$ cat src/rtl/dmem_arbiter.sv
// -----------------------------------------------------------------------------
// dmem_arbiter
//
// Shares the single-port 64-bit data memory between the pipeline's EX/MEM
// stage (CPU port, single-beat, zero-cycle grant) and a DMA master that issues
// doubleword bursts with an auto-incrementing address. The memory port is
// driven combinationally from whichever requester owns the current cycle.
// cpu_stall freezes the pipeline whenever the CPU is requesting but locked out.
//
// Ports:
//   clk, reset          rising-edge clock, asynchronous active-low reset
//   cpu_req/we/addr/wdata   CPU access request (held until granted)
//   cpu_gnt, cpu_stall      access performed this cycle / pipeline freeze
//   cpu_rvalid, cpu_rdata   registered load return, one cycle after grant
//   dma_req/we/addr/len     burst request; we/addr/len sampled at acceptance
//   dma_wdata               write data for the beat currently granted
//   dma_gnt, dma_done       beat performed this cycle / last-beat pulse
//   dma_rvalid, dma_rdata   registered read-beat return
//   mem_addr/write_data/write/read   Data_Memory request side
//   mem_read_data           Data_Memory read data, valid in the same cycle
// -----------------------------------------------------------------------------
module dmem_arbiter #(
    parameter int STARVE_LIMIT = 4,
    parameter int CNT_W        = 3
) (
    input  logic        clk,
    input  logic        reset,

    input  logic        cpu_req,
    input  logic        cpu_we,
    input  logic [63:0] cpu_addr,
    input  logic [63:0] cpu_wdata,
    output logic        cpu_gnt,
    output logic        cpu_stall,
    output logic        cpu_rvalid,
    output logic [63:0] cpu_rdata,

    input  logic        dma_req,
    input  logic        dma_we,
    input  logic [63:0] dma_addr,
    input  logic [3:0]  dma_len,
    input  logic [63:0] dma_wdata,
    output logic        dma_gnt,
    output logic        dma_rvalid,
    output logic [63:0] dma_rdata,
    output logic        dma_done,

    output logic [63:0] mem_addr,
    output logic [63:0] mem_write_data,
    output logic        mem_write,
    output logic        mem_read,
    input  logic [63:0] mem_read_data
);

    typedef enum logic {
        IDLE  = 1'b0,
        BURST = 1'b1
    } state_t;

    localparam logic [CNT_W-1:0] STARVE_MAX = CNT_W'(STARVE_LIMIT);

    state_t           state_q,      state_d;
    logic [63:0]      base_q,       base_d;
    logic [3:0]       beat_q,       beat_d;
    logic [3:0]       last_q,       last_d;
    logic             we_l_q,       we_l_d;
    logic [CNT_W-1:0] starve_q,     starve_d;
    logic             cpu_rvalid_q, cpu_rvalid_d;
    logic [63:0]      cpu_rdata_q,  cpu_rdata_d;
    logic             dma_rvalid_q, dma_rvalid_d;
    logic [63:0]      dma_rdata_q,  dma_rdata_d;

    logic             dma_accept;
    logic             starve_full;
    logic [63:0]      burst_addr;

    assign starve_full = (starve_q == STARVE_MAX);
    assign burst_addr  = base_q + {57'd0, beat_q, 3'd0};

    // Arbitration and memory-port steering. Grants are gated with reset so the
    // memory port is quiet while reset is held, even if cpu_req is high.
    // NOTE: every signal gets a default before the case so no path leaves it
    // unassigned; otherwise synthesis infers a latch.
    always_comb begin
        cpu_gnt        = 1'b0;
        dma_gnt        = 1'b0;
        dma_accept     = 1'b0;
        dma_done       = 1'b0;
        mem_addr       = 64'd0;
        mem_write_data = 64'd0;
        mem_write      = 1'b0;
        mem_read       = 1'b0;

        case (state_q)
            IDLE: begin
                if (reset) begin
                    if (cpu_req && !(dma_req && starve_full)) begin
                        cpu_gnt = 1'b1;
                    end else if (dma_req) begin
                        dma_accept = 1'b1;
                    end
                end
            end
            BURST: begin
                dma_gnt  = 1'b1;
                dma_done = (beat_q == last_q);
            end
            default: ;
        endcase

        if (cpu_gnt) begin
            mem_addr       = cpu_addr;
            mem_write_data = cpu_wdata;
            mem_write      = cpu_we;
            mem_read       = ~cpu_we;
        end else if (dma_gnt) begin
            mem_addr       = burst_addr;
            mem_write_data = dma_wdata;
            mem_write      = we_l_q;
            mem_read       = ~we_l_q;
        end
    end

    assign cpu_stall = cpu_req & ~cpu_gnt;

    // Next-state for the burst sequencer, fairness counter and read returns.
    always_comb begin
        state_d  = state_q;
        base_d   = base_q;
        beat_d   = beat_q;
        last_d   = last_q;
        we_l_d   = we_l_q;
        starve_d = starve_q;

        if (cpu_gnt && dma_req && !starve_full) begin
            starve_d = starve_q + CNT_W'(1);
        end

        if (dma_accept) begin
            state_d  = BURST;
            base_d   = dma_addr;
            we_l_d   = dma_we;
            beat_d   = 4'd0;
            // A zero length is a one-beat burst.
            last_d   = (dma_len == 4'd0) ? 4'd0 : dma_len - 4'd1;
            starve_d = '0;
        end

        if (dma_gnt) begin
            if (dma_done) begin
                state_d = IDLE;
            end else begin
                beat_d = beat_q + 4'd1;
            end
        end

        // Read data is captured only on a granted read; otherwise rdata holds.
        cpu_rvalid_d = cpu_gnt & ~cpu_we;
        cpu_rdata_d  = cpu_rvalid_d ? mem_read_data : cpu_rdata_q;
        dma_rvalid_d = dma_gnt & ~we_l_q;
        dma_rdata_d  = dma_rvalid_d ? mem_read_data : dma_rdata_q;
    end

    // NOTE: state registers use non-blocking assignments so every flop samples
    // its _d value from before the edge, independent of statement order.
    always_ff @(posedge clk or negedge reset) begin
        if (!reset) begin
            state_q      <= IDLE;
            base_q       <= 64'd0;
            beat_q       <= 4'd0;
            last_q       <= 4'd0;
            we_l_q       <= 1'b0;
            starve_q     <= '0;
            cpu_rvalid_q <= 1'b0;
            cpu_rdata_q  <= 64'd0;
            dma_rvalid_q <= 1'b0;
            dma_rdata_q  <= 64'd0;
        end else begin
            state_q      <= state_d;
            base_q       <= base_d;
            beat_q       <= beat_d;
            last_q       <= last_d;
            we_l_q       <= we_l_d;
            starve_q     <= starve_d;
            cpu_rvalid_q <= cpu_rvalid_d;
            cpu_rdata_q  <= cpu_rdata_d;
            dma_rvalid_q <= dma_rvalid_d;
            dma_rdata_q  <= dma_rdata_d;
        end
    end

    assign cpu_rvalid = cpu_rvalid_q;
    assign cpu_rdata  = cpu_rdata_q;
    assign dma_rvalid = dma_rvalid_q;
    assign dma_rdata  = dma_rdata_q;

endmodule

$ cat config.mk
export PLATFORM = asap7
export DESIGN_NAME = dmem_arbiter
export DESIGN_NICKNAME = d
export VERILOG_FILES = /design/src/rtl/dmem_arbiter.sv
export SDC_FILE = /design/constraint.sdc
export NUM_CORES = 1
export LEC_CHECK = 0
export ABC_AREA = 0
export BUFFER_PORTS_ARGS = -buffer_cell BUFx2_ASAP7_75t_R
export CAP_MARGIN = 20
export CORE_ASPECT_RATIO = 1.75
export CORE_MARGIN = 0.5
export CORE_UTILIZATION = 40
export CORNER = BC
export DETAILED_ROUTE_END_ITERATION = 8
export PLACE_DENSITY_LB_ADDON = 0.2
export SLEW_MARGIN = 20
export SYNTH_ARGS = -nofsm -noshare
export SYNTH_HDL_FRONTEND = slang
export SYNTH_SLANG_ARGS = --single-unit
export TNS_END_PERCENT = 20
$ cat constraint.sdc
# times in ps, capacitances in fF
create_clock -name clk -period 590 [get_ports clk]
set_input_delay 59 -clock clk [delete_from_list [all_inputs] [get_ports clk]]
set_output_delay 59 -clock clk [all_outputs]
set_load 3 [all_outputs]
==> flow_metrics.env, run 1 <==
export IMPL_status="finished clean"
export IMPL_critPathTopFamily="simple AND/OR/NAND/NOR gates"
export IMPL_grt_pass1_vias=14520
export IMPL_die_area_um2=472.0
export IMPL_power_per_cell_area_mw_per_mm2=14980
export IMPL_max_vdd_ir_drop_uv=5224
export IMPL_cp_end_kind="primary output"
export IMPL_via_per_inst=7.377
export IMPL_drtIter0Drc=389
export IMPL_drc_errors=0
export IMPL_diodes=0
export IMPL_relSlewSlack_pct=5.541
export IMPL_ff2ff_setup_slack_ps=134
export IMPL_grt_start_max_net_pins=140
export IMPL_p_leak_nw=105.0
export IMPL_grt_remaining_overflow=0
export IMPL_tightestPinTransition_ps=302.3
export IMPL_setup_viol=0
export IMPL_period_share_pct=82.07
export IMPL_cts_sinks=207
export IMPL_die_y_um=28.37
export IMPL_hpwl_um=4370
export IMPL_clk_pin_slew_ps=16
export IMPL_syn_area_um2=171.2
export IMPL_regArea_um2=78.47
export IMPL_routedWlPerCell_um=2.630
export IMPL_drt_wl_total_um=5757
export IMPL_track_usage_pct=14.06
export IMPL_drv_cap=0
export IMPL_ys_seq_elements=207
export IMPL_fin_hold_ws_ps=0.8095
export IMPL_cts_buffer_depth=3
export IMPL_timing_critical_path_cells="AND2x2, BUFx3, AND3x4, OR2x2, BUFx2"
export IMPL_cp_max_fo=83
export IMPL_crit_arrival_ps=425
export IMPL_power_total_mw=3.413
export IMPL_core_area_um2=424.1
export IMPL_n_fill_cell=2374
export IMPL_rsz0062_at_grt="no"
export IMPL_multiInputGateArea_um2=77.76
export IMPL_cts_resized=0
export IMPL_min_path_type="input port to asynchronous set/reset pin"
export IMPL_rr_startpoint="state_q"
export IMPL_preCtsSetupSlack_ps=186.0
export IMPL_die_w_um=16.64
export IMPL_cp_buffers_inverters=2
export IMPL_final_nets=2313
export IMPL_critPathMaxStageDelay_ps=93
export IMPL_grt_first_pass_wirelength_um=8417
export IMPL_crit_path_start_kind="flop"
export IMPL_place_congestion=0.6304
export IMPL_holdBufCountCts=0
export IMPL_drtAntennaViolNets=0
export IMPL_first_pass_iters=4
export IMPL_num_io_pins=594
export IMPL_drive_above_1_share_pct=35.63
export IMPL_postCtsSetupBuffers=0
export IMPL_place_port_buffers=593
export IMPL_crit_type="flop to primary output"
export IMPL_avgSynthCellArea_um2=0.1352
export IMPL_finalHoldViolCount=0
export IMPL_slowest_stage="AND3x4"
export IMPL_cts_buffers=12
export IMPL_start_util_pct=40.37
export IMPL_totalNegativeSetupSlack_ps=0
export IMPL_fmax_mhz=2065
export IMPL_setup_ws_ps=105.8
export IMPL_vias=16150
export IMPL_clock_root_buffer="BUFx8"
export IMPL_h_tree_depth=1
export IMPL_synth_distinct_cells=37
export IMPL_synth_warnings=1
export IMPL_rows=101
export IMPL_worstSkewPairLatency_ps=61
export IMPL_rr_endpoint="cpu_rdata[58]"
export IMPL_synthCells=1266
export IMPL_reg2regPathDepth=6
export IMPL_ys_seq_area_share_pct=45.84
export IMPL_cts_tree="built"
export IMPL_period_needed_ps=484.2
export IMPL_slew_viol_final=0
export IMPL_cp_required_ps=531
export IMPL_finalClockSkew_ps=5.235
export IMPL_area_growth_pct=33.09
==> logic make-up (layout without fill, tap and decap cells) <==
group,count (synthesis),count (layout),share of synthesized area (%)
buf+inv,268,783,8.857
flops,207,207,45.84
fa+ha+maj,3,3,0.2725
compound gates,383,383,22.91
xor+xnor,12,12,1.124
other cells,1,207,0.02555
simple gates,392,392,20.98
==> cells in the final DEF (no fill, tap or decap), types with 6 or more instances in the layout <==
master / count
AND2x2: 13
AND3x1: 67
AO21x1: 206
AO32x1: 127
BUFx16f: 11
BUFx2: 593
BUFx3: 8
DFFASRHQNx1: 207
INVx1: 157
NAND2x1: 36
NOR2x1: 125
OA21x2: 6
OAI21x1: 27
OR2x2: 33
OR3x1: 38
OR4x1: 54
OR5x1: 12
TIEHIx1: 207
XNOR2x2: 6
XOR2x2: 6
==> state kept, by name, summed over array words and instances, names as in the netlist <==
| name | cells |
|---|---|
| base_q | 64 |
| cpu_rdata | 64 |
| beat_q | 4 |
| starve_q | 3 |
| cpu_rvalid | 1 |
| dma_rdata | 64 |
| we_l_q | 1 |
| state_q | 1 |
| dma_rvalid | 1 |
| last_q | 4 |
==> worst max-delay path by stage <==
| stage | from | endpoint | cells after the start |
|---|---|---|---|
| floorplan | beat_q[0] | mem_addr[30] | 9 |
| global placement | reset | base_q[49] | 8 |
| CTS | beat_q[0] | mem_addr[51] | 8 |
| finish | state_q | mem_read | 5 |
| detailed placement | reset | base_q[49] | 8 |
| global route | beat_q[0] | mem_addr[51] | 8 |
==> where the power goes <==
part,total [mW],switching (mW),internal (mW)
clock,0.403,0.190,0.213
combinational,1.83,0.966,0.859
sequential,1.18,0.284,0.900
==> through the flow <==
stage	util [%]	instance area, um^2	cells
finish	53.72	227.8	2189
global route	53.72	227.8	2189
CTS	53.65	227.5	2188
detailed placement	52.50	222.7	2169
global placement	52.50	222.7	2169
floorplan	-	180.2	1472
==> worst register-to-register path: cells and delay by family, from the launching register on <==
kind                   cells  stage delay (ps)
AND/OR/NAND/NOR            3              223
flip-flops                 1               59
buffers and inverters      2              144
AO/OA/AOI/OAI              1               13
==> cell usage after synthesis (all sizes together) <==
cell type / instances / area share [%]
XNOR2: 6 / 0.56
OA22: 2 / 0.17
OR5: 12 / 0.82
AOI21: 3 / 0.20
OA21: 6 / 0.36
NOR2: 126 / 6.4
AO31: 2 / 0.27
AOI22: 1 / 0.085
BUF: 110 / 4.8
TIEHI: 1 / 0.026
AND4: 4 / 0.24
AO32: 127 / 8.7
MAJ: 2 / 0.15
OR3: 38 / 1.9
OA222: 1 / 0.10
OA31: 1 / 0.13
OR2: 33 / 1.7
OAI22: 1 / 0.085
OA211: 4 / 0.27
AO22: 1 / 0.077
FA: 1 / 0.12
AO211: 1 / 0.14
AND3: 68 / 3.5
AO21: 206 / 11
DFFASRHQN: 207 / 46
NAND3: 1 / 0.094
XOR2: 6 / 0.56
NAND2: 37 / 1.9
NOR3: 4 / 0.37
OAI21: 27 / 1.8
AND2: 13 / 0.66
INV: 158 / 4.0
OR4: 56 / 3.4
==> final cells by class <==
cell class	instances	share of cell area, %
multi-input cells	790	34.13
flip-flops and latches	207	34.44
tie cells	207	3.974
clock inverters	2	0.1856
repair buffers	606	19.69
inverters	158	3.046
clock buffers	17	1.952
well taps	202	2.585
==> per-layer routing <==
metal  vias up  routed length [um]  track usage (%)
M2        8515                1952            32.08
M5           4                 265            3.378
M4         312                 982            8.099
M7           -                   0                0
M3        1641                2557            26.20
M1        5677                   -                -
M6           0                   0                0
Power figures use the tool's default switching activity.
==> run 2: changes to the inputs <==
==> constraint.sdc (replaced) <==
# times in ps, capacitances in fF
create_clock -name clk -period 475 [get_ports clk]
set_input_delay 47.5 -clock clk [delete_from_list [all_inputs] [get_ports clk]]
set_output_delay 47.5 -clock clk [all_outputs]
set_load 3 [all_outputs]
==> run 2 against run 1 <==
Critical path depth increased by 4. Total power increased by 24%. Sequential power increased by 25%. Via count increased by 2.8%. Global-route usage about the same. Die area unchanged. Clock power increased by 22%.
==> flow_metrics.env, run 2 (synthesis results as in run 1) <==
export IMPL_cp_max_fo=14
export IMPL_cp_required_ps=428
export IMPL_cts_sinks=207
export IMPL_drtAntennaViolNets=0
export IMPL_clk_pin_slew_ps=15
export IMPL_totalNegativeSetupSlack_ps=0
export IMPL_m3WireLength_um=2661
export IMPL_h_tree_depth=1
export IMPL_drive_above_1_share_pct=39.58
export IMPL_dpl_cell_count=2179
export IMPL_relSlewSlack_pct=23.34
export IMPL_via_per_inst=7.157
export IMPL_diodes=0
export IMPL_power_per_cell_area_mw_per_mm2=17890
export IMPL_worstSkewPairLatency_ps=63
export IMPL_die_area_um2=472.0
export IMPL_grt_remaining_overflow=0
export IMPL_drtIter0Drc=344
export IMPL_crit_path_start_kind="flop"
export IMPL_final_common_cell="BUFx2"
export IMPL_routedWlPerCell_um=2.481
export IMPL_first_pass_iters=6
export IMPL_slowest_stage="OR4x1"
export IMPL_max_vdd_ir_drop_uv=8454
export IMPL_track_usage_pct=14.02
export IMPL_cts_tree="built"
export IMPL_drc_errors=0
export IMPL_setup_viol=0
export IMPL_grt_pass1_vias=15030
export IMPL_drt_wl_total_um=5754
export IMPL_setup_ws_ps=40.78
export IMPL_drv_cap=0
export IMPL_grt_start_max_net_pins=96
export IMPL_final_nets=2442
export IMPL_cp_end_kind="primary output"
export IMPL_cts_buffer_depth=3
export IMPL_finalClockSkew_ps=6.723
export IMPL_grt_first_pass_wirelength_um=8433
export IMPL_rows=101
export IMPL_crit_arrival_ps=387
export IMPL_period_share_pct=91.42
export IMPL_place_congestion=0.6320
export IMPL_wl_m2_um=1872
export IMPL_fmax_mhz=2303
export IMPL_status="finished clean"
export IMPL_place_port_buffers=593
export IMPL_rsz0062_at_grt="no"
export IMPL_p_leak_nw=110.6
export IMPL_crit_type="flop to primary output"
export IMPL_cts_buffers=12
export IMPL_cts_resized=0
export IMPL_power_total_mw=4.244
export IMPL_wl_m4_um=958
export IMPL_tightestPinTransition_ps=245.3
export IMPL_vias=16600
export IMPL_period_needed_ps=434.2
export IMPL_instances_no_fill=2319
export IMPL_die_w_um=16.64
export IMPL_slew_viol_final=0
export IMPL_clock_root_buffer="BUFx8"
export IMPL_min_path_type="input port to flop"
export IMPL_finalHoldViolCount=0
export IMPL_hpwl_um=4444
export IMPL_core_area_um2=424.1
export IMPL_n_fill_cell=2357
export IMPL_die_y_um=28.37
export IMPL_area_growth_pct=38.60
export IMPL_start_util_pct=40.37
export IMPL_timing_critical_path_cells="NOR2x1, FAx1, MAJx2, AO21x1, BUFx3, OR4x1, OR3x1, AO32x1, BUFx2"
export IMPL_critPathMaxStageDelay_ps=67
export IMPL_num_io_pins=594
export IMPL_final_cell_mix="BUFx2 (713), DFFASRHQNx1 (207), TIEHIx1 (207), AO21x1 (206), INVx1 (157)"
export IMPL_preCtsSetupSlack_ps=108.1
## run 2: cell types whose count changed in the layout (fill, tap and decap cells not counted)
cell          delta
BUFx12           -1
BUFx8            -1
BUFx3           +10
BUFx2          +120
BUFx16f          -1
INVx5            -1
INVx4            +3
CKINVDCx6p67     +2
CKINVDCx8        -1
## run 2: cell type report
class                           instances  area (um^2)  share of cell area, %
Sequential cell                       207        78.47                  33.07
Multi-Input combinational cell        790        77.76                  32.77
Timing Repair Buffer                  735        54.16                  22.83
Tie cell                              207        9.054                  3.816
Inverter                              158        6.940                  2.925
Tap cell                              202        5.890                  2.482
Clock buffer                           15        4.039                  1.702
Clock inverter                          5       0.9623                 0.4056
## run 2: path summary, 6_finish.rpt
| check | slack [ps] | to | cells after the start | start |
|---|---|---|---|---|
| worst max-delay path | 41 | mem_addr[51] | 9 | beat_q[0] |
| worst min-delay path | 8 | base_q[9] | 3 | dma_addr[9] |
| worst max register to register | 141 | base_q[44] | 7 | starve_q[1] |
| worst min register to register | 40 | last_q[0] | 1 | last_q[0] |
| max in group asynchronous | 275 | dma_rdata[5] | 5 | reset |
| min in group asynchronous | 11 | base_q[30] | 3 | reset |
## run 2: power breakdown
part	internal [mW]	switching, mW
registers	1.12	0.353
clock network	0.246	0.244
logic	1.08	1.20
total	2.44	1.80
## run 2: through the flow
step	hold slack (ps)	cell area, um^2	util, %
floorplan	30.60	180.2	-
global placement	40.04	223.5	52.71
detailed placement	40.25	223.5	52.71
CTS	1.744	237.2	55.93
global route	4.922	237.3	55.95
finish	8.006	237.3	55.95
## run 2: repair_timing
| item | in CTS | in global routing |
|---|---|---|
| hold endpoints to repair | 130 | 3 |
| hold buffers | 119 | 1 |
| setup buffers | 0 | 0 |
## run 2: per-layer routing
metal	vias to the layer above	global-route usage [%]
M5	6	3.378
M4	302	7.193
M2	8691	31.53
M1	5936	-
M3	1661	27.16
M7	-	0
M6	2	0
## run 2: critical path, delay by kind of cell, from the launching register on
kind,cells,cell delay [ps]
simple gates,3,118
flops,1,67
fa+ha+maj,2,55
buf+inv,2,38
compound gates,2,37
==> run 3: changes to the inputs <==
==> constraint.sdc (replaced) <==
# times in ps, capacitances in fF
create_clock -name clk -period 540 [get_ports clk]
set_input_delay 54 -clock clk [delete_from_list [all_inputs] [get_ports clk]]
set_output_delay 54 -clock clk [all_outputs]
set_load 3 [all_outputs]
==> run 3 against run 2 <==
Cell count down 4.9%. Register-to-register slack worse by 3 ps. Die area unchanged. Wire length up 1.5%. First-iteration DRC count up 15%. Global-route usage up 0.28 points. Utilization down 2.0 points. Largest cell class unchanged.
==> flow_metrics.env, run 3 (synthesis results as in run 1) <==
export IMPL_drtAntennaViolNets=0
export IMPL_start_util_pct=40.37
export IMPL_grt_pass1_vias=14560
export IMPL_die_w_um=16.64
export IMPL_hpwl_um=4495
export IMPL_clock_root_buffer="BUFx8"
export IMPL_grt_start_max_net_pins=97
export IMPL_rr_startpoint="starve_q[0]"
export IMPL_die_y_um=28.37
export IMPL_instances_no_fill=2205
export IMPL_finalClockSkew_ps=5.279
export IMPL_vias=16020
export IMPL_cts_buffer_depth=3
export IMPL_crit_path_start_kind="flop"
export IMPL_cts_sinks=207
export IMPL_hold_end="base_q[7]"
export IMPL_dpl_cell_count=2178
export IMPL_first_pass_iters=4
export IMPL_power_total_mw=3.703
export IMPL_drive_above_1_share_pct=36.15
export IMPL_fin_hold_ws_ps=2.754
export IMPL_cp_required_ps=486
export IMPL_h_tree_depth=1
export IMPL_drt_wl_total_um=5839
export IMPL_num_io_pins=594
export IMPL_p_leak_nw=105.8
export IMPL_crit_arrival_ps=414
export IMPL_rr_endpoint="cpu_rdata[18]"
export IMPL_drtIter0Drc=394
export IMPL_ff2ff_setup_slack_ps=138
export IMPL_rsz0062_at_grt="no"
export IMPL_status="finished clean"
export IMPL_fmax_mhz=2137
export IMPL_cp_max_fo=83
export IMPL_cp_end_kind="primary output"
export IMPL_diodes=0
export IMPL_grt_first_pass_wirelength_um=8497
export IMPL_final_cell_mix="BUFx2 (601), DFFASRHQNx1 (207), TIEHIx1 (207), AO21x1 (206), INVx1 (157)"
export IMPL_track_usage_pct=14.29
export IMPL_min_path_cells=2
export IMPL_cts_buffers=12
export IMPL_finalHoldViolCount=0
export IMPL_postCtsSetupBuffers=0
export IMPL_die_area_um2=472.0
export IMPL_grt_remaining_overflow=0
export IMPL_period_needed_ps=467.9
export IMPL_place_port_buffers=593
export IMPL_drv_cap=0
export IMPL_power_per_cell_area_mw_per_mm2=16180
export IMPL_final_area_um2=228.9
export IMPL_m3WireLength_um=2678
export IMPL_wl_m4_um=1012
export IMPL_clk_pin_slew_ps=17
export IMPL_n_fill_cell=2393
export IMPL_cts_tree="built"
export IMPL_drc_errors=0
export IMPL_reg2regPathDepth=7
export IMPL_wl_m2_um=1888
export IMPL_max_vdd_ir_drop_uv=7459
export IMPL_setup_viol=0
export IMPL_period_share_pct=86.64
export IMPL_core_area_um2=424.1
export IMPL_final_common_cell="BUFx2"
export IMPL_slew_viol_final=0
export IMPL_final_nets=2330
export IMPL_crit_type="flop to primary output"
export IMPL_rows=101
export IMPL_place_congestion=0.6235
export IMPL_totalNegativeSetupSlack_ps=0
export IMPL_placed_area_um2=223.7
export IMPL_tightestPinTransition_ps=244.3
export IMPL_area_growth_pct=33.68
export IMPL_relSlewSlack_pct=23.65
export IMPL_via_per_inst=7.264
export IMPL_worstSkewPairLatency_ps=62
export IMPL_min_path_type="input port to flop"
export IMPL_hp_start="dma_addr[7]"
export IMPL_routedWlPerCell_um=2.648
==> run 3: cell types whose count changed in the layout (fill, tap and decap cells not counted), moves of 2 or more <==
cell / change
INVx3: +2
BUFx6f: -3
BUFx2: -112
INVx4: -3
BUFx16f: +3
CKINVDCx6p67: -2
==> run 3: per-stage QoR <==
stage	utilization [%]	setup slack, ps
floorplan	-	236.3
finish	53.96	72.14
global placement	52.60	155.5
global route	53.96	63.76
CTS	53.80	83.93
detailed placement	52.75	152.5
==> run 3: worst max-delay path, cell delays in order (launching register included) <==
cell and delay (ps):
DFFASRHQNx1 50, INVx1 17, OA31x2 27, BUFx3 46, AND3x4 67, OR2x2 37, BUFx2 17
==> run 3: area by class of cell <==
class | count | area, um^2 | area share (%)
Clock inverter | 3 | 0.2479 | 0.1083
Inverter | 158 | 6.940 | 3.032
Timing Repair Buffer | 623 | 46.52 | 20.33
Tap cell | 202 | 5.890 | 2.574
Multi-Input combinational cell | 790 | 77.76 | 33.97
Sequential cell | 207 | 78.47 | 34.29
Tie cell | 207 | 9.054 | 3.956
Clock buffer | 15 | 3.980 | 1.739
==> run 3: what timing repair did <==
item | CTS | global route
hold endpoints to repair | 4 | 5
setup endpoints to repair | 0 | 0
hold buffers | 3 | 5
resized for setup | 0 | 0
==> run 3: report_power, final <==
group / internal [mW] / total [mW] / switching, mW
sequential: 0.984 / 1.30 / 0.320
combinational: 0.940 / 1.99 / 1.05
clock: 0.208 / 0.411 / 0.203
==> run 3: per-layer routing <==
layer  vias up  track usage (%)
M7           -                0
M6           0                0
M5           2            3.395
M4         290            8.124
M3        1625            27.37
M2        8390            31.85
M1        5710                -
==> run 3: worst max path at each step <==
stage	start	end	slack, ps	cells after the start
finish	starve_q[0]	mem_read	72	6
floorplan	beat_q[0]	mem_addr[30]	236	9
detailed placement	beat_q[0]	mem_addr[51]	153	8
global placement	beat_q[0]	mem_addr[51]	155	8
global route	starve_q[0]	mem_read	64	6
CTS	beat_q[0]	mem_addr[51]	84	8
